$ cat src/rtl/pc_next_unit.sv
// Program-counter stage: holds the PC, forms sequential/branch/jump/register targets,
// picks the next PC by fixed priority and keeps a circular return-address stack.
module pc_next_unit #(
    parameter int unsigned      WIDTH     = 32,
    parameter int unsigned      INDEX_W   = 26,
    parameter logic [WIDTH-1:0] RESET_PC  = '0,
    parameter int unsigned      RAS_DEPTH = 4
) (
    input  logic               clk_i,
    input  logic               reset_i,
    input  logic               stall_i,
    input  logic               branch_taken_i,
    input  logic [15:0]        branch_imm_i,
    input  logic               jump_i,
    input  logic               link_i,
    input  logic               jr_i,
    input  logic               ret_i,
    input  logic [INDEX_W-1:0] instr_index_i,
    input  logic [WIDTH-1:0]   jr_target_i,
    output logic [WIDTH-1:0]   pc_o,
    output logic [WIDTH-1:0]   pc_plus4_o,
    output logic               ras_empty_o,
    output logic               ras_full_o
);

    localparam int unsigned PtrW = $clog2(RAS_DEPTH);
    localparam int unsigned CntW = $clog2(RAS_DEPTH + 1);
    // Keeps the PC bits above the instruction-index field for jump targets.
    localparam logic [WIDTH-1:0] JmpMask = {WIDTH{1'b1}} << (INDEX_W + 2);

    logic [WIDTH-1:0] pc_q, pc_d;
    logic [PtrW-1:0]  tp_q, tp_d, tp_inc;
    logic [CntW-1:0]  cnt_q, cnt_d;
    logic [WIDTH-1:0] ras_q [RAS_DEPTH];

    logic [WIDTH-1:0] pc_plus4;
    logic [WIDTH-1:0] imm_ext;
    logic [WIDTH-1:0] br_tgt;
    logic [WIDTH-1:0] jmp_tgt;
    logic [WIDTH-1:0] rt_tgt;
    logic             ras_empty;
    logic             ras_full;
    logic             push;
    logic             pop;

    assign pc_plus4  = pc_q + WIDTH'(4);
    assign imm_ext   = WIDTH'($signed(branch_imm_i));
    assign br_tgt    = pc_plus4 + (imm_ext << 2);
    assign jmp_tgt   = (pc_plus4 & JmpMask) | (WIDTH'(instr_index_i) << 2);
    assign ras_empty = (cnt_q == '0);
    assign ras_full  = (cnt_q == CntW'(RAS_DEPTH));
    assign rt_tgt    = ras_empty ? jr_target_i : ras_q[tp_q];
    assign tp_inc    = tp_q + PtrW'(1);

    // ret outranks jr and jump, so a JAL is only pushed when neither is present.
    assign push = jump_i && link_i && !ret_i && !jr_i;
    assign pop  = ret_i && !ras_empty;

    always_comb begin
        pc_d  = pc_plus4;
        tp_d  = tp_q;
        cnt_d = cnt_q;
        if (ret_i) begin
            pc_d = rt_tgt;
        end else if (jr_i) begin
            pc_d = jr_target_i;
        end else if (jump_i) begin
            pc_d = jmp_tgt;
        end else if (branch_taken_i) begin
            pc_d = br_tgt;
        end
        if (push) begin
            tp_d = tp_inc;
            if (!ras_full) begin
                cnt_d = cnt_q + CntW'(1);
            end
        end else if (pop) begin
            tp_d  = tp_q - PtrW'(1);
            cnt_d = cnt_q - CntW'(1);
        end
    end

    always_ff @(posedge clk_i) begin
        if (reset_i) begin
            pc_q  <= RESET_PC;
            tp_q  <= '0;
            cnt_q <= '0;
        end else if (!stall_i) begin
            pc_q  <= pc_d;
            tp_q  <= tp_d;
            cnt_q <= cnt_d;
        end
    end

    // Stack contents need no reset; count alone decides validity.
    always_ff @(posedge clk_i) begin
        if (!reset_i && !stall_i && push) begin
            ras_q[tp_inc] <= pc_plus4;
        end
    end

    assign pc_o        = pc_q;
    assign pc_plus4_o  = pc_plus4;
    assign ras_empty_o = ras_empty;
    assign ras_full_o  = ras_full;

endmodule
$ cat config.mk
export PLATFORM = ihp-sg13g2
export DESIGN_NAME = pc_next_unit
export DESIGN_NICKNAME = d
export VERILOG_FILES = /design/src/rtl/pc_next_unit.sv
export SDC_FILE = /design/constraint.sdc
export NUM_CORES = 1
export LEC_CHECK = 0
export BUFFER_PORTS_ARGS = -buffer_cell sg13g2_buf_2
export CAP_MARGIN = 20
export CORE_MARGIN = 24
export CORE_UTILIZATION = 65
export CTS_CLUSTER_SIZE = 7
export DETAILED_ROUTE_END_ITERATION = 8
export HOLD_SLACK_MARGIN = 0.08
export PLACE_DENSITY = 0.87
export SYNTH_ARGS = -nofsm -noshare
export SYNTH_HDL_FRONTEND = slang
export SYNTH_SLANG_ARGS = --single-unit
$ cat constraint.sdc
create_clock -name clk_i -period 5.1 [get_ports clk_i]
set_clock_uncertainty 0.05 [all_clocks]
set_input_delay 0.255 -clock clk_i [delete_from_list [all_inputs] [get_ports clk_i]]
set_output_delay 0.255 -clock clk_i [all_outputs]
set_load 0.05 [all_outputs]
$ cat ihp-sg13g2_excerpts/config.mk
# From ihp-sg13g2/config.mk (excerpt)
# A value set with ?= is a default, which the design's own settings replace.
export DONT_USE_CELLS += \
sg13g2_lgcp_1 \
sg13g2_sighold \
sg13g2_slgcp_1 \
sg13g2_dfrbp_2
export MIN_ROUTING_LAYER    ?= Metal2
export MAX_ROUTING_LAYER    ?= Metal5
$ cat ihp-sg13g2_excerpts/tech.lef
# From ihp-sg13g2/lef/sg13g2_tech.lef (excerpt)
LAYER Metal1
  TYPE ROUTING ;
  DIRECTION HORIZONTAL ;
  PITCH 0.42 ;
  WIDTH 0.16 ;
END Metal1
LAYER Metal2
  TYPE ROUTING ;
  DIRECTION VERTICAL ;
  PITCH 0.48 ;
  WIDTH 0.20 ;
END Metal2
LAYER Metal3
  TYPE ROUTING ;
  DIRECTION HORIZONTAL ;
  PITCH 0.42 ;
  WIDTH 0.20 ;
END Metal3
LAYER Metal4
  TYPE ROUTING ;
  DIRECTION VERTICAL ;
  PITCH 0.48 ;
  WIDTH 0.20 ;
END Metal4
LAYER Metal5
  TYPE ROUTING ;
  DIRECTION HORIZONTAL ;
  PITCH 0.42 ;
  WIDTH 0.20 ;
END Metal5
# From ihp-sg13g2/lef/sg13g2_stdcell.lef (excerpt)
SITE CoreSite
  CLASS CORE ;
  SIZE 0.48 BY 3.78 ;
END CoreSite
$ cat ihp-sg13g2_excerpts/setRC.tcl
# From ihp-sg13g2/setRC.tcl (excerpt)
# Resistance in kohm and capacitance in pF, per um of wire. Final timing uses extracted values instead.
set_layer_rc -layer Metal2 -resistance 2.53519E-03 -capacitance 1.69121E-04
set_layer_rc -layer Metal3 -resistance 1.54329E-03 -capacitance 1.82832E-04
set_layer_rc -layer Metal4 -resistance 6.31424E-04 -capacitance 1.66454E-04
set_layer_rc -layer Metal5 -resistance 6.84051E-04 -capacitance 8.57431E-05
set_wire_rc -signal -resistance 2.07259E-03 -capacitance 1.73072E-04
set_wire_rc -clock -resistance 2.48603E-03 -capacitance 1.44812E-04
$ cat ihp-sg13g2_excerpts/cells.lib
/* An excerpt, not the whole library; the values are those that the flow read. It holds, for a
   selection of cell families, the type with the most total area after synthesis of run 1. Some
   cells of the worst setup path after synthesis of run 1 are included. Some of that path's arcs
   have their delay table, with only the index points near the path's slews and loads. Of an arc's
   conditions, only those that set its delay on the path are kept. The other tables are samples, cut
   to their first index points. Everything else is left out. */
/* ihp-sg13g2/lib/sg13g2_stdcell_typ_1p20V_25C.lib */
library (sg13g2_stdcell_typ_1p20V_25C) {
  delay_model : table_lookup;
  capacitive_load_unit (1,pf);
  leakage_power_unit : "1pW";
  time_unit : "1ns";
  voltage_unit : "1V";
  input_threshold_pct_fall : 50;
  input_threshold_pct_rise : 50;
  nom_temperature : 25;
  nom_voltage : 1.2;
  output_threshold_pct_fall : 50;
  output_threshold_pct_rise : 50;
  slew_lower_threshold_pct_fall : 20;
  slew_lower_threshold_pct_rise : 20;
  slew_upper_threshold_pct_fall : 80;
  slew_upper_threshold_pct_rise : 80;
  operating_conditions (sg13g2_stdcell_typ_1p20V_25C) {
    process : 1;
    temperature : 25;
    voltage : 1.2;
  }
  lu_table_template (TIMING_DELAY_7x7ds1) {
    variable_1 : input_net_transition;
    variable_2 : total_output_net_capacitance;
  }
  power_lut_template (passive_POWER_7x1ds1) {
    variable_1 : input_transition_time;
  }
  cell (sg13g2_a21oi_1) {
    area : 9.072;
    cell_leakage_power : 114.477;
    pin (Y) {
      direction : "output";
      function : "!((A1*A2)+B1)";
    }
    pin (A1) {
      direction : "input";
      capacitance : 0.00301392;
    }
    pin (A2) {
      direction : "input";
      capacitance : 0.00304949;
    }
    pin (B1) {
      direction : "input";
      capacitance : 0.00287829;
    }
  }
  cell (sg13g2_a22oi_1) {
    area : 10.8486;
    pin (Y) {
      direction : "output";
      function : "!((A1*A2)+(B1*B2))";
      timing () {
        related_pin : "A2";
        timing_sense : negative_unate;
        timing_type : combinational;
        when : "(A1 * B1)";
        cell_rise (TIMING_DELAY_7x7ds1) {
          index_1 ("0.0186, 0.0966, 0.174");
          index_2 ("0.001, 0.0234, 0.039");
          values ( \
            "0.0613914, 0.19217, 0.281642", \
            "0.0914372, 0.225951, 0.315976", \
            "0.110246, 0.254308, 0.345001" \
          );
        }
      }
    }
    pin (A1) {
      direction : "input";
      capacitance : 0.00310361;
    }
    pin (A2) {
      direction : "input";
      capacitance : 0.00309569;
    }
    pin (B1) {
      direction : "input";
      capacitance : 0.00303787;
    }
    pin (B2) {
      direction : "input";
      capacitance : 0.00301539;
    }
  }
  cell (sg13g2_and4_1) {
    area : 14.5152;
    pin (X) {
      direction : "output";
      function : "(A*B*C*D)";
      timing () {
        related_pin : "B";
        timing_sense : positive_unate;
        timing_type : combinational;
        cell_rise (TIMING_DELAY_7x7ds1) {
          index_1 ("0.0186, 0.0966");
          index_2 ("0.001, 0.0234, 0.039");
          values ( \
            "0.127583, 0.210797, 0.255763", \
            "0.157046, 0.240545, 0.285983" \
          );
        }
      }
    }
    pin (A) {
      direction : "input";
      capacitance : 0.00236977;
    }
    pin (B) {
      direction : "input";
      capacitance : 0.00249579;
    }
    pin (C) {
      direction : "input";
      capacitance : 0.00249119;
    }
    pin (D) {
      direction : "input";
      capacitance : 0.00249915;
    }
  }
  cell (sg13g2_buf_4) {
    area : 14.5152;
    pin (X) {
      direction : "output";
      function : "A";
      timing () {
        related_pin : "A";
        timing_sense : positive_unate;
        timing_type : combinational;
        cell_fall (TIMING_DELAY_7x7ds1) {
          index_1 ("0.0186, 0.0966");
          index_2 ("0.001, 0.0936");
          values ( \
            "0.0624446, 0.126646", \
            "0.0998451, 0.165055" \
          );
        }
      }
    }
    pin (A) {
      direction : "input";
      capacitance : 0.00370215;
    }
  }
  cell (sg13g2_dfrbpq_1) {
    area : 48.9888;
    cell_leakage_power : 510.516;
    pin (Q) {
      direction : "output";
      function : "IQ";
      timing () {
        related_pin : "CLK";
        timing_sense : non_unate;
        timing_type : rising_edge;
        cell_rise (TIMING_DELAY_7x7ds1) {
          index_1 ("0.0186, 0.0966");
          index_2 ("0.039, 0.0648, 0.108");
          values ( \
            "0.264872, 0.336742, 0.456284", \
            "0.303134, 0.374646, 0.494267" \
          );
        }
      }
    }
    pin (CLK) {
      direction : "input";
      capacitance : 0.00276968;
      internal_power () {
        rise_power (passive_POWER_7x1ds1) {
          index_1 ("0.0186, 0.0966");
          values ( \
            "0.0110468, 0.0106605" \
          );
        }
      }
    }
    pin (D) {
      direction : "input";
      capacitance : 0.00141962;
    }
    pin (RESET_B) {
      direction : "input";
      capacitance : 0.00508666;
    }
    ff (IQ,IQN) {
      clear : "RESET_B'";
      clocked_on : "CLK";
      next_state : "D";
    }
  }
  cell (sg13g2_inv_4) {
    area : 10.8864;
    pin (Y) {
      direction : "output";
      function : "!(A)";
      timing () {
        related_pin : "A";
        timing_sense : negative_unate;
        timing_type : combinational;
        cell_rise (TIMING_DELAY_7x7ds1) {
          index_1 ("0.174, 0.3294, 0.6408");
          index_2 ("0.001, 0.0936");
          values ( \
            "0.0379709, 0.16034", \
            "0.0459545, 0.212193", \
            "0.0547583, 0.287164" \
          );
        }
      }
    }
    pin (A) {
      direction : "input";
      capacitance : 0.0112211;
    }
  }
  cell (sg13g2_nand3_1) {
    area : 9.072;
    pin (Y) {
      direction : "output";
      function : "!(A*B*C)";
      timing () {
        related_pin : "A";
        timing_sense : negative_unate;
        timing_type : combinational;
        cell_fall (TIMING_DELAY_7x7ds1) {
          index_1 ("0.0186, 0.0966, 0.174");
          index_2 ("0.001, 0.0234");
          values ( \
            "0.0439296, 0.180243", \
            "0.0694206, 0.217081", \
            "0.0856332, 0.252329" \
          );
        }
      }
    }
    pin (A) {
      direction : "input";
      capacitance : 0.00287977;
    }
    pin (B) {
      direction : "input";
      capacitance : 0.00300949;
    }
    pin (C) {
      direction : "input";
      capacitance : 0.00297917;
    }
  }
  cell (sg13g2_nor2_1) {
    area : 7.2576;
    cell_leakage_power : 82.9235;
    pin (Y) {
      direction : "output";
      function : "!(A+B)";
    }
    pin (A) {
      direction : "input";
      capacitance : 0.00304068;
    }
    pin (B) {
      direction : "input";
      capacitance : 0.00291906;
    }
  }
}
; ---- Yosys cells after proc, flatten, opt, wreduce, memory -nomap -nowiden
; Memory sizes are Yosys's and may differ from the RTL's. A register that Yosys moved wholly into a read port is not among the register bits.
; Index checks and enable logic that the tools add are counted.
[classes]
n_reduce_logical = 15
n_bitwise = 2
eq_ne = 2
n_addsub = 6
muxes = 14
[op_table]
columns = operator, count
row1 = 32-bit 2-to-1 mux, 5
row2 = 32-bit by 3-bit adder with 32-bit output (second input constant), 1
row3 = 32-bit adder, 1
row4 = 32-bit by 28-bit bitwise OR with 32-bit output, 1
row5 = 3-bit 2-to-1 mux, 3
row6 = 2-bit 2-to-1 mux, 4
row7 = 1-bit logical AND, 6
row8 = 1-bit logical NOT, 5
row9 = 3-bit by 1-bit adder with 3-bit output (second input constant), 1
row10 = 3-bit == test (second input constant), 1
row11 = 3-bit logical NOT, 1
row12 = 3-bit AND reduction, 1
row13 = 3-bit by 1-bit subtractor with 3-bit output (second input constant), 1
row14 = 2-bit by 1-bit adder with 2-bit output (second input constant), 1
row15 = 1-bit 2-to-1 mux, 2
row16 = 2-bit inequality test (second input constant), 1
row17 = 2-bit AND reduction, 1
row18 = 2-bit nonzero test, 1
row19 = 2-bit by 1-bit subtractor with 2-bit output (second input constant), 1
row20 = 1-bit inverter, 1
[word_totals]
output_inout_bits = 66
reg_bits = 37
ram_bits = 128
word_cells = 43
memories = 1
[mem_list]
columns = memory, words, width, rd, rd_ports_with_merged_regs, wr, line_no
row1 = ras_q, 4, 32, 1, 1, 1, 34  ; logic [WIDTH-1:0] ras_q [RAS_DEPTH];

; ---- Depth between registers and ports, before layout
; Gate-level depths: netlist of run 1.
[logic_depth]
ltp_word = 7
depth_mapped = 17
ltp_nobuf = 11

; ---- Worst setup path before layout of run 1
; Ideal clock, no wire load.
[synth_timing]
path_kind = register -> register
startpoint = register pc_q[6], in the netlist pc_o[6]
endpoint = register pc_q[31], in the netlist pc_o[31]
arrival_time_ns = 2.271
setup_ns = 0.125
slack_ns = 2.654
synth_period_minus_slack_ns = 2.446
path_stages_with_launch = 17
cell_sequence = dfrbpq_1 > buf_16 > and4_1 > buf_8 > and4_1 > buf_8 > nand3_1 > buf_4 > or2_1 > xnor2_1 > inv_4 > nand3_1 > a22oi_1 > buf_4 > mux2_2 > mux2_1 > nand3_1
[synth_via]
elab_chain_cells = 6
elab_cells_between_ends = 7
cone_classes = 2 x add/sub / 4 x mux / 1 x bitwise
[synth_lines]
columns = element, line_no
row1 = "start, declared", 31  ; logic [WIDTH-1:0] pc_q, pc_d;
row2 = "start signal, assigned", 89  ; pc_q <= pc_d;
row3 = 32-bit by 3-bit adder with 32-bit output, 46  ; assign pc_plus4 = pc_q + WIDTH'(4);
row4 = net pc_plus4_o[21], 21  ; output logic [WIDTH-1:0] pc_plus4_o,
row5 = 32-bit adder, 48  ; assign br_tgt = pc_plus4 + (imm_ext << 2);
row6 = 32-bit 2-to-1 mux, 69  ; end else if (branch_taken_i) begin
row7 = 32-bit 2-to-1 mux, 67  ; end else if (jump_i) begin
row8 = 32-bit 2-to-1 mux, 65  ; end else if (jr_i) begin
row9 = 32-bit 2-to-1 mux, 63  ; if (ret_i) begin
; The timed path passes the listed nets, and every way through them passes these cells.
; A chain may end at the register's enable or synchronous reset.

; ---- Worst setup path after layout of run 1
[layout_timing]
startpoint = register pc_q[4], in the netlist pc_o[4]
endpoint = output pc_plus4_o[31]
[layout_via]
elab_chain_cells = 1
[layout_lines]
columns = element, line_no
row1 = 32-bit by 3-bit adder with 32-bit output, 46
row2 = "end, declared", 21
; No other way between the ends.

; ---- Use of the excerpt's cells after synthesis of run 1
[synth_cells_by_type]
columns = cell, count, area_um2
row1 = dfrbpq_1, 167, 8181.1
row2 = a21oi_1, 164, 1487.8
row3 = nor2_1, 169, 1226.5
row4 = nand3_1, 47, 426.4
row5 = and4_1, 19, 275.8
row6 = a22oi_1, 19, 206.1
row7 = buf_4, 9, 130.6
row8 = inv_4, 1, 10.9
row9 = other types (32), 789, 8926.8
row10 = total, 1384, 20872.1

; ---- Cell delays on the worst setup path before layout of run 1
; Ideal clock, no wire load.
[synth_path_start]
path_kind = register -> register
launch_clock_arrival_ns = 0.0000
[synth_path_arcs]
columns = cell, arc, edge_in_out, in_slew_ns, load_pF, cell_delay_ns
row1 = dfrbpq_1, CLK to Q, rise to rise, 0.0000, 0.0673, 0.3347
row2 = buf_16, A to X, rise to rise, 0.2792, 0.0286, 0.1480
row3 = and4_1, D to X, rise to rise, 0.0335, 0.0087, 0.1736
row4 = buf_8, A to X, rise to rise, 0.0655, 0.0204, 0.0863
row5 = and4_1, B to X, rise to rise, 0.0259, 0.0087, 0.1590
row6 = buf_8, A to X, rise to rise, 0.0607, 0.0169, 0.0826
row7 = nand3_1, C to Y, rise to fall, 0.0240, 0.0036, 0.0744
row8 = buf_4, A to X, fall to fall, 0.0575, 0.0184, 0.0933
row9 = or2_1, A to X, fall to fall, 0.0303, 0.0104, 0.1242
row10 = xnor2_1, B to Y, fall to fall, 0.0504, 0.0290, 0.2001
row11 = inv_4, A to Y, fall to rise, 0.1842, 0.0531, 0.1090
row12 = nand3_1, C to Y, rise to fall, 0.0884, 0.0056, 0.1091
row13 = a22oi_1, A2 to Y, fall to rise, 0.0745, 0.0039, 0.0999
row14 = buf_4, A to X, rise to rise, 0.0784, 0.0204, 0.1188
row15 = mux2_2, S to X, rise to fall, 0.0397, 0.0050, 0.1759
row16 = mux2_1, S to X, fall to rise, 0.0398, 0.0029, 0.1306
row17 = nand3_1, A to Y, rise to fall, 0.0329, 0.0014, 0.0513
[synth_capture]
arrival_time_ns = 2.2706
required_time_ns = 4.9249
slack_ns = 2.6544

==> out/summary.json, run 1 <==
{
  "nWellTaps": {"value": 0},
  "metal4_length": {"value": 4584, "unit": "um"},
  "syn_area": {"value": 20870, "unit": "um^2"},
  "worst-path-max-fanout": {"value": 8},
  "via_per_inst": {"value": 6.659},
  "vdd.ir_drop.worst": {"value": 0.002178, "unit": "V"},
  "postSynthRegisterBits": {"value": 167},
  "fin_cells": {"value": 1735},
  "cts.clk_slew.worst_paths": {"value": 0.03, "unit": "ns"},
  "port-buffer-count": {"value": 147},
  "detailroute.via_count": {"value": 11550},
  "post_cts_hold_buffers": {"value": 7},
  "power.internal": {"value": 0.003131, "unit": "W"},
  "placedCellCount": {"value": 1672},
  "critical_path.cell_chain": {"value": "buf_1, nand3_1, nor3_2, and4_1, nand4_1, nor4_2, xnor2_1, inv_1, buf_2"},
  "p_sw": {"value": 0.0008941, "unit": "W"},
  "drc": {"value": 0},
  "rsz0062_at_grt": {"value": "no"},
  "failed_checks": {"value": "fanout limit"},
  "cts_tree": {"value": "done"},
  "htreeDepth": {"value": 5},
  "tightestPinTransition": {"value": 0.5797, "unit": "ns"},
  "clock.fmax": {"value": 328.0, "unit": "MHz"},
  "required": {"value": 4.80, "unit": "ns"},
  "wl_metal3": {"value": 21830, "unit": "um"},
  "grt_overflow_total": {"value": 0},
  "most_frequent_standard_cell_in_the_layout_excluding_fill_and_tap_cells": {"value": "nor2_1"},
  "share_comb_of_total_power": {"value": 0.158},
  "sequential_area_share_after_synthesis": {"value": 0.3920},
  "cts_made_buffers": {"value": 49},
  "detailedRoute.firstPassIterationCount": {"value": 5},
  "cts.root.buffer_cell": {"value": "buf_8"},
  "setup.worst_path.start_class": {"value": "flop"},
  "pwr-share-seq": {"value": 0.500},
  "hold_class": {"value": "in2reg"},
  "die_w": {"value": 227.2, "unit": "um"},
  "post_synth_num_cell_types": {"value": 40},
  "p_sw_frac": {"value": 0.2221},
  "antenna_found_initial": {"value": 0},
  "detailedPlacementHpwl": {"value": 40080, "unit": "um"},
  "layout-drive-gt1-share": {"value": 0.1233},
  "post_drt_wl_per_cell": {"value": 29.69, "unit": "um"},
  "finalWorstPathRequiredPeriod": {"value": 3.048, "unit": "ns"},
  "cts.repair_timing.setup_buffer_count": {"value": 0},
  "globalRouteTotalUtil": {"value": 0.1302},
  "gp_congestion": {"value": 0.5407},
  "outcome": {"value": "complete, but fails checks"},
  "yosysWarnings": {"value": 1},
  "area_growth": {"value": 17.68, "unit": "%"},
  "critical_path_start_end_classification": {"value": "reg2out"},
  "drv_slew": {"value": 0},
  "most_frequent_cells_in_the_layout": {"value": "nor2_1 (169), dfrbpq_1 (167), tiehi (167)"},
  "die_height": {"value": 227.2, "unit": "um"},
  "totalNegativeSetupSlack": {"value": 0, "unit": "ns"},
  "syn-instance-count": {"value": 1384},
  "worst_skew_late_latency": {"value": 0.37, "unit": "ns"},
  "grt_start_max_net_pins": {"value": 17},
  "postLayoutSetupSlackWorst": {"value": 2.052, "unit": "ns"},
  "metal2_length": {"value": 24970, "unit": "um"},
  "timing.critical_path.to_type": {"value": "primary output"},
  "timing.critical_path.buf_inv": {"value": 3},
  "pwr_density_cell": {"value": 163.9, "unit": "nW/um^2"},
  "max_cap_violations": {"value": 0},
  "critical-path-slowest-cell": {"value": "nand3_1"},
  "final_core_util": {"value": 0.7890},
  "post-place-ws": {"value": 2.341, "unit": "ns"},
  "post-layout-total-power": {"value": 0.004026, "unit": "W"},
  "pwr-share-clk": {"value": 0.342},
  "postRouteWirelength": {"value": 51510, "unit": "um"},
  "io-pin-count": {"value": 148},
  "cts_resized": {"value": 0},
  "syn_area_per_cell": {"value": 15.08, "unit": "um^2"},
  "clock-sinks": {"value": 167},
  "timing.critical_path.slowest_cell_delay": {"value": 0.32, "unit": "ns"},
  "die_area": {"value": 51620, "unit": "um^2"},
  "worst-endpoint-arrival": {"value": 2.74, "unit": "ns"},
  "initial_core_util": {"value": 0.6705},
  "rrSetupSlack": {"value": 2.23, "unit": "ns"},
  "pins_over_their_fanout_limit": {"value": 1},
  "setup_violations": {"value": 0},
  "timing_hold_violations_final": {"value": 0},
  "dominantRegCellSynth": {"value": "dfrbpq_1"},
  "initialDrtViolationCount": {"value": 1137},
  "finalCritPeriodShare": {"value": 0.5977},
  "crit_family": {"value": "simple AND/OR/NAND/NOR gates"},
  "antenna_cells_inserted": {"value": 0},
  "route.antenna.remaining_nets": {"value": 0},
  "slew-limit-headroom": {"value": 0.7688},
  "global_route_wire_length_before_repair": {"value": 77720, "unit": "um"},
  "grt_pass1_vias": {"value": 10920},
  "cts_buffer_depth": {"value": 3},
  "p_leak": {"value": 574.1, "unit": "nW"},
  "finalNetCount": {"value": 1812},
  "coreArea": {"value": 31130, "unit": "um^2"},
  "rows": {"value": 46}
}
[state kept, by name, indices dropped and copies added, names as in the netlist, named ones only]
| name | flops |
|---|---|
| cnt_q | 3 |
| pc_o | 32 |
| tp_q | 2 |
| ras_q | 128 |
[per-layer routing]
metal   global-route usage  vias up  part of all wire
Metal1                   -     5528                 -
Metal2              0.3253     5310              0.48
Metal3              0.1972      692              0.42
Metal4             0.01283       24             0.089
Metal5           0.0005401        -            0.0023
[worst paths after layout]
kind / cells past startpoint / to / from
max reg2reg: 10 / pc_o[31] / pc_o[2]
min reg2reg: 2 / ras_q[0][14] / ras_q[0][14]
max: 9 / pc_plus4_o[31] / pc_o[4]
min: 3 / pc_o[10] / instr_index_i[8]
[synthesized netlist by cell type (2+ instances only)]
library cell    n  share of area
nor2_1        169          0.059
dfrbpq_1      167           0.39
a21oi_1       164          0.071
nand2_1       115          0.040
o21ai_1       109          0.047
buf_1          92          0.032
inv_1          71          0.019
mux2_1         55          0.048
xnor2_1        51          0.035
nand3_1        47          0.020
mux4_1         32          0.058
nor3_1         32          0.014
a221oi_1       30          0.021
and2_1         26          0.011
nand2b_1       25          0.011
buf_2          22         0.0096
nand4_1        21          0.011
a22oi_1        19         0.0099
and4_1         19          0.013
nor4_1         18         0.0094
a21o_1         12         0.0073
or2_1          12         0.0052
buf_8          11          0.012
buf_4           9         0.0063
and3_1          7         0.0043
nor2b_1         7         0.0030
or4_1           7         0.0049
xor2_1          7         0.0049
or3_1           6         0.0037
and3_2          5         0.0030
inv_2           3         0.0010
nor3_2          3         0.0023
nor4_2          3         0.0031
nand3b_1        2         0.0012
[power by group through the flow]
stage          clock network (W)  logic, W  registers (W)
3_3_place_gp                   0  0.000600        0.00202
2_1_floorplan                  0  0.000438        0.00203
4_1_cts                  0.00138  0.000625        0.00201
3_5_place_dp                   0  0.000614        0.00202
5_1_grt                  0.00143  0.000685        0.00202
6_report                 0.00138  0.000635        0.00201
[area by class of cell]
type,instances,area [um^2]
flip-flops and latches,167,8181
repair buffers,264,2246
clock inverters,7,38.10
clock buffers,49,1504
multi-input cells,1006,10960
tie cells,167,1212
fillers,1265,6568
inverters,75,419.1
[through the flow]
stage          instance area (um^2)  hold WS (ns)
4_1_cts                       24560       0.08274
3_3_place_gp                  22910        0.2220
2_1_floorplan                 22080        0.2123
5_1_grt                       24560       0.09263
6_report                      24560        0.1029
3_5_place_dp                  22910        0.2264
[tightest hold or removal path: cells and delay by family]
family          cells  cell delay, ns
compound gates      2            0.17
buf+inv             1            0.07
[logic make-up (layout without fill, tap and decap cells)]
group | Yosys count | count (layout) | synth area share
other | 1 | 167 | 0.0003477
buffers and inverters | 210 | 395 | 0.08250
DFF | 167 | 167 | 0.3920
and+or+nand+nor | 525 | 525 | 0.2203
xor gates and xnor gates | 58 | 58 | 0.04034
muxes | 88 | 88 | 0.1072
AOI/OAI and AO/OA | 335 | 335 | 0.1574
(Power assumes the default switching activity.)
==> run 2, diff against run 1 <==
Settings changed: CORE_UTILIZATION 65 to 60, PLACE_DENSITY 0.87 to 0.81.
Clock period 5.1 ns to 3.16 ns, I/O delays scaled along.
==> out/summary.json, run 2 (synthesized netlist as in run 1, its figures left out) <==
{
  "final_design_area_no_fill": {"value": 25400, "unit": "um^2", "change": "+3.4%"},
  "layout-drive-gt1-share": {"value": 0.1222, "change": "-0.001133"},
  "rrSetupSlack": {"value": 0.15, "unit": "ns", "change": "-2.08 ns"},
  "cts.root.buffer_cell": {"value": "buf_8"},
  "via_per_inst": {"value": 6.597, "change": "-0.94%"},
  "outcome": {"value": "complete, but fails checks"},
  "tightestPinTransition": {"value": 0.7721, "unit": "ns", "change": "+0.1924 ns"},
  "hold_class": {"value": "in2reg"},
  "cts_tree": {"value": "done"},
  "die_area": {"value": 55000, "unit": "um^2", "change": "+6.5%"},
  "rows": {"value": 48, "change": "+4.3%"},
  "worst-endpoint-arrival": {"value": 3.20, "unit": "ns", "change": "+0.46 ns"},
  "finalNetCount": {"value": 1869, "change": "+3.1%"},
  "clock-sinks": {"value": 167, "change": "unchanged"},
  "detailedPlacementHpwl": {"value": 40920, "unit": "um", "change": "+2.1%"},
  "cts_buffer_depth": {"value": 3, "change": "unchanged"},
  "detailroute.via_count": {"value": 11820, "change": "+2.3%"},
  "required": {"value": 3.36, "unit": "ns", "change": "-1.44 ns"},
  "setup.worst_path.start_class": {"value": "flop"},
  "critical_path_start_end_classification": {"value": "reg2reg"},
  "pins_over_their_fanout_limit": {"value": 1, "change": "unchanged"},
  "fin_cells": {"value": 1792, "change": "+3.3%"},
  "setup_violations": {"value": 0, "change": "unchanged"},
  "coreArea": {"value": 33790, "unit": "um^2", "change": "+8.5%"},
  "most_frequent_standard_cell_in_the_layout_excluding_fill_and_tap_cells": {"value": "nor2_1"},
  "timing_hold_violations_final": {"value": 0, "change": "unchanged"},
  "drc": {"value": 0, "change": "unchanged"},
  "finalWorstPathRequiredPeriod": {"value": 3.005, "unit": "ns"},
  "failed_checks": {"value": "fanout limit"},
  "p_leak": {"value": 691.0, "unit": "nW", "change": "+20%"},
  "totalNegativeSetupSlack": {"value": 0, "unit": "ns", "change": "unchanged"},
  "io-pin-count": {"value": 148, "change": "unchanged"},
  "finalCritPeriodShare": {"value": 0.9510},
  "grt_pass1_vias": {"value": 11310, "change": "+3.6%"},
  "placedCellCount": {"value": 1679, "change": "+0.42%"},
  "gp_congestion": {"value": 0.5431, "change": "+0.44%"},
  "postRouteWirelength": {"value": 53700, "unit": "um", "change": "+4.2%"},
  "post-layout-total-power": {"value": 0.006563, "unit": "W", "change": "+63%"},
  "most_frequent_cells_in_the_layout": {"value": "nor2_1 (169), dfrbpq_1 (167), tiehi (167)"},
  "global_route_wire_length_before_repair": {"value": 81100, "unit": "um", "change": "+4.3%"},
  "globalRouteTotalUtil": {"value": 0.1274, "change": "-0.002782"},
  "initialDrtViolationCount": {"value": 908, "change": "-20%"},
  "vdd.ir_drop.worst": {"value": 0.005471, "unit": "V", "change": "+150%"},
  "detailedRoute.firstPassIterationCount": {"value": 5, "change": "unchanged"},
  "die_w": {"value": 234.5, "unit": "um", "change": "+3.2%"},
  "grt_start_max_net_pins": {"value": 17, "change": "unchanged"},
  "max_cap_violations": {"value": 0, "change": "unchanged"},
  "postLayoutSetupSlackWorst": {"value": 0.1548, "unit": "ns", "change": "-1.897 ns"},
  "post-place-ws": {"value": 0.3974, "unit": "ns", "change": "-1.943 ns"},
  "area_growth": {"value": 21.71, "unit": "%"},
  "nWellTaps": {"value": 0, "change": "unchanged"},
  "slew-limit-headroom": {"value": 0.6921, "change": "-0.07672"},
  "htreeDepth": {"value": 5, "change": "unchanged"},
  "die_height": {"value": 234.5, "unit": "um", "change": "+3.2%"},
  "antenna_found_initial": {"value": 0, "change": "unchanged"},
  "antenna_cells_inserted": {"value": 0, "change": "unchanged"},
  "post_drt_wl_per_cell": {"value": 29.96, "unit": "um", "change": "+0.93%"},
  "initial_core_util": {"value": 0.6177, "change": "-0.05278"},
  "worst-path-max-fanout": {"value": 7, "change": "-1"},
  "pwr_density_cell": {"value": 258.3, "unit": "nW/um^2", "change": "+58%"},
  "port-buffer-count": {"value": 147, "change": "unchanged"},
  "cts_made_buffers": {"value": 49, "change": "unchanged"},
  "worst_skew_late_latency": {"value": 0.37, "unit": "ns", "change": "about the same"},
  "route.antenna.remaining_nets": {"value": 0, "change": "unchanged"},
  "largest_register": {"value": "ras_q"},
  "clock.fmax": {"value": 332.8, "unit": "MHz"},
  "largest_reg_flops": {"value": 128, "change": "unchanged"},
  "cts.clk_slew.worst_paths": {"value": 0.03, "unit": "ns", "change": "about the same"},
  "grt_overflow_total": {"value": 0, "change": "unchanged"},
  "timing.critical_path.to_type": {"value": "flop"},
  "drv_slew": {"value": 0, "change": "unchanged"},
  "postPlaceCellArea": {"value": 22960, "unit": "um^2", "change": "+0.24%"}
}
-- run 2: cell types whose count changed in the layout (fill, tap and decap cells not counted), sizes merged --
| cell | previous run | this run |
|---|---|---|
| dlygate4sd3 | 7 | 53 |
| buf | 306 | 317 |
-- run 2: what timing repair did --
item,CTS,global route
hold endpoints to repair,27,0
gates resized for setup,0,2
hold buffers,53,0
endpoints found under the setup margin,0,4
setup buffers,0,4
-- run 2: area by class of cell --
| type | instances | area [um^2] |
|---|---|---|
| inverter | 75 | 419.1 |
| sequential | 167 | 8181 |
| timing repair buffer | 321 | 3086 |
| fill | 1489 | 8388 |
| tie | 167 | 1212 |
| clock buffer | 49 | 1504 |
| clock inverter | 7 | 38.10 |
| multi-input combinational | 1006 | 10960 |
-- run 2: path summary, 6_finish.rpt --
path,startpoint,to,cells after the start
worst max-delay path,pc_o[2],pc_o[8],14
worst min-delay path,jr_target_i[17],pc_o[17],5
worst max register to register,pc_o[2],pc_o[8],14
worst min register to register,ras_q[0][12],ras_q[0][12],2
-- run 2: stage by stage --
stage               hold WS (ns)    util
finish                    0.1163  0.7518
global route             0.09777  0.7518
CTS                      0.08435  0.7508
detailed placement        0.2273  0.6795
global placement          0.2216  0.6795
floorplan                 0.2123       -
-- run 2: power breakdown --
group / internal, W / switching [W]
registers: 0.00315 / 0.000102
logic: 0.000439 / 0.000640
clock network: 0.00151 / 0.000724
-- run 2: critical path, cell delays in order, from the launching register on --
cell and delay, ns:
dfrbpq_1 0.22, buf_1 0.17, and3_2 0.17, or4_1 0.29, o21ai_1 0.15, nand4_1 0.17
buf_2 0.15, a21o_1 0.13, a21oi_1 0.09, mux2_1 0.18, o21ai_1 0.11, nand3_1 0.10
dlygate4sd3_1 0.41, a221oi_1 0.11, dlygate4sd3_1 0.39
-- run 2: layer usage --
metal / global-route usage / vias to the layer above / routed length, um
Metal3: 0.1971 / 726 / 23230
Metal1: - / 5648 / -
Metal4: 0.01383 / 31 / 4842
Metal2: 0.3110 / 5417 / 25370
Metal5: 0.001074 / - / 246
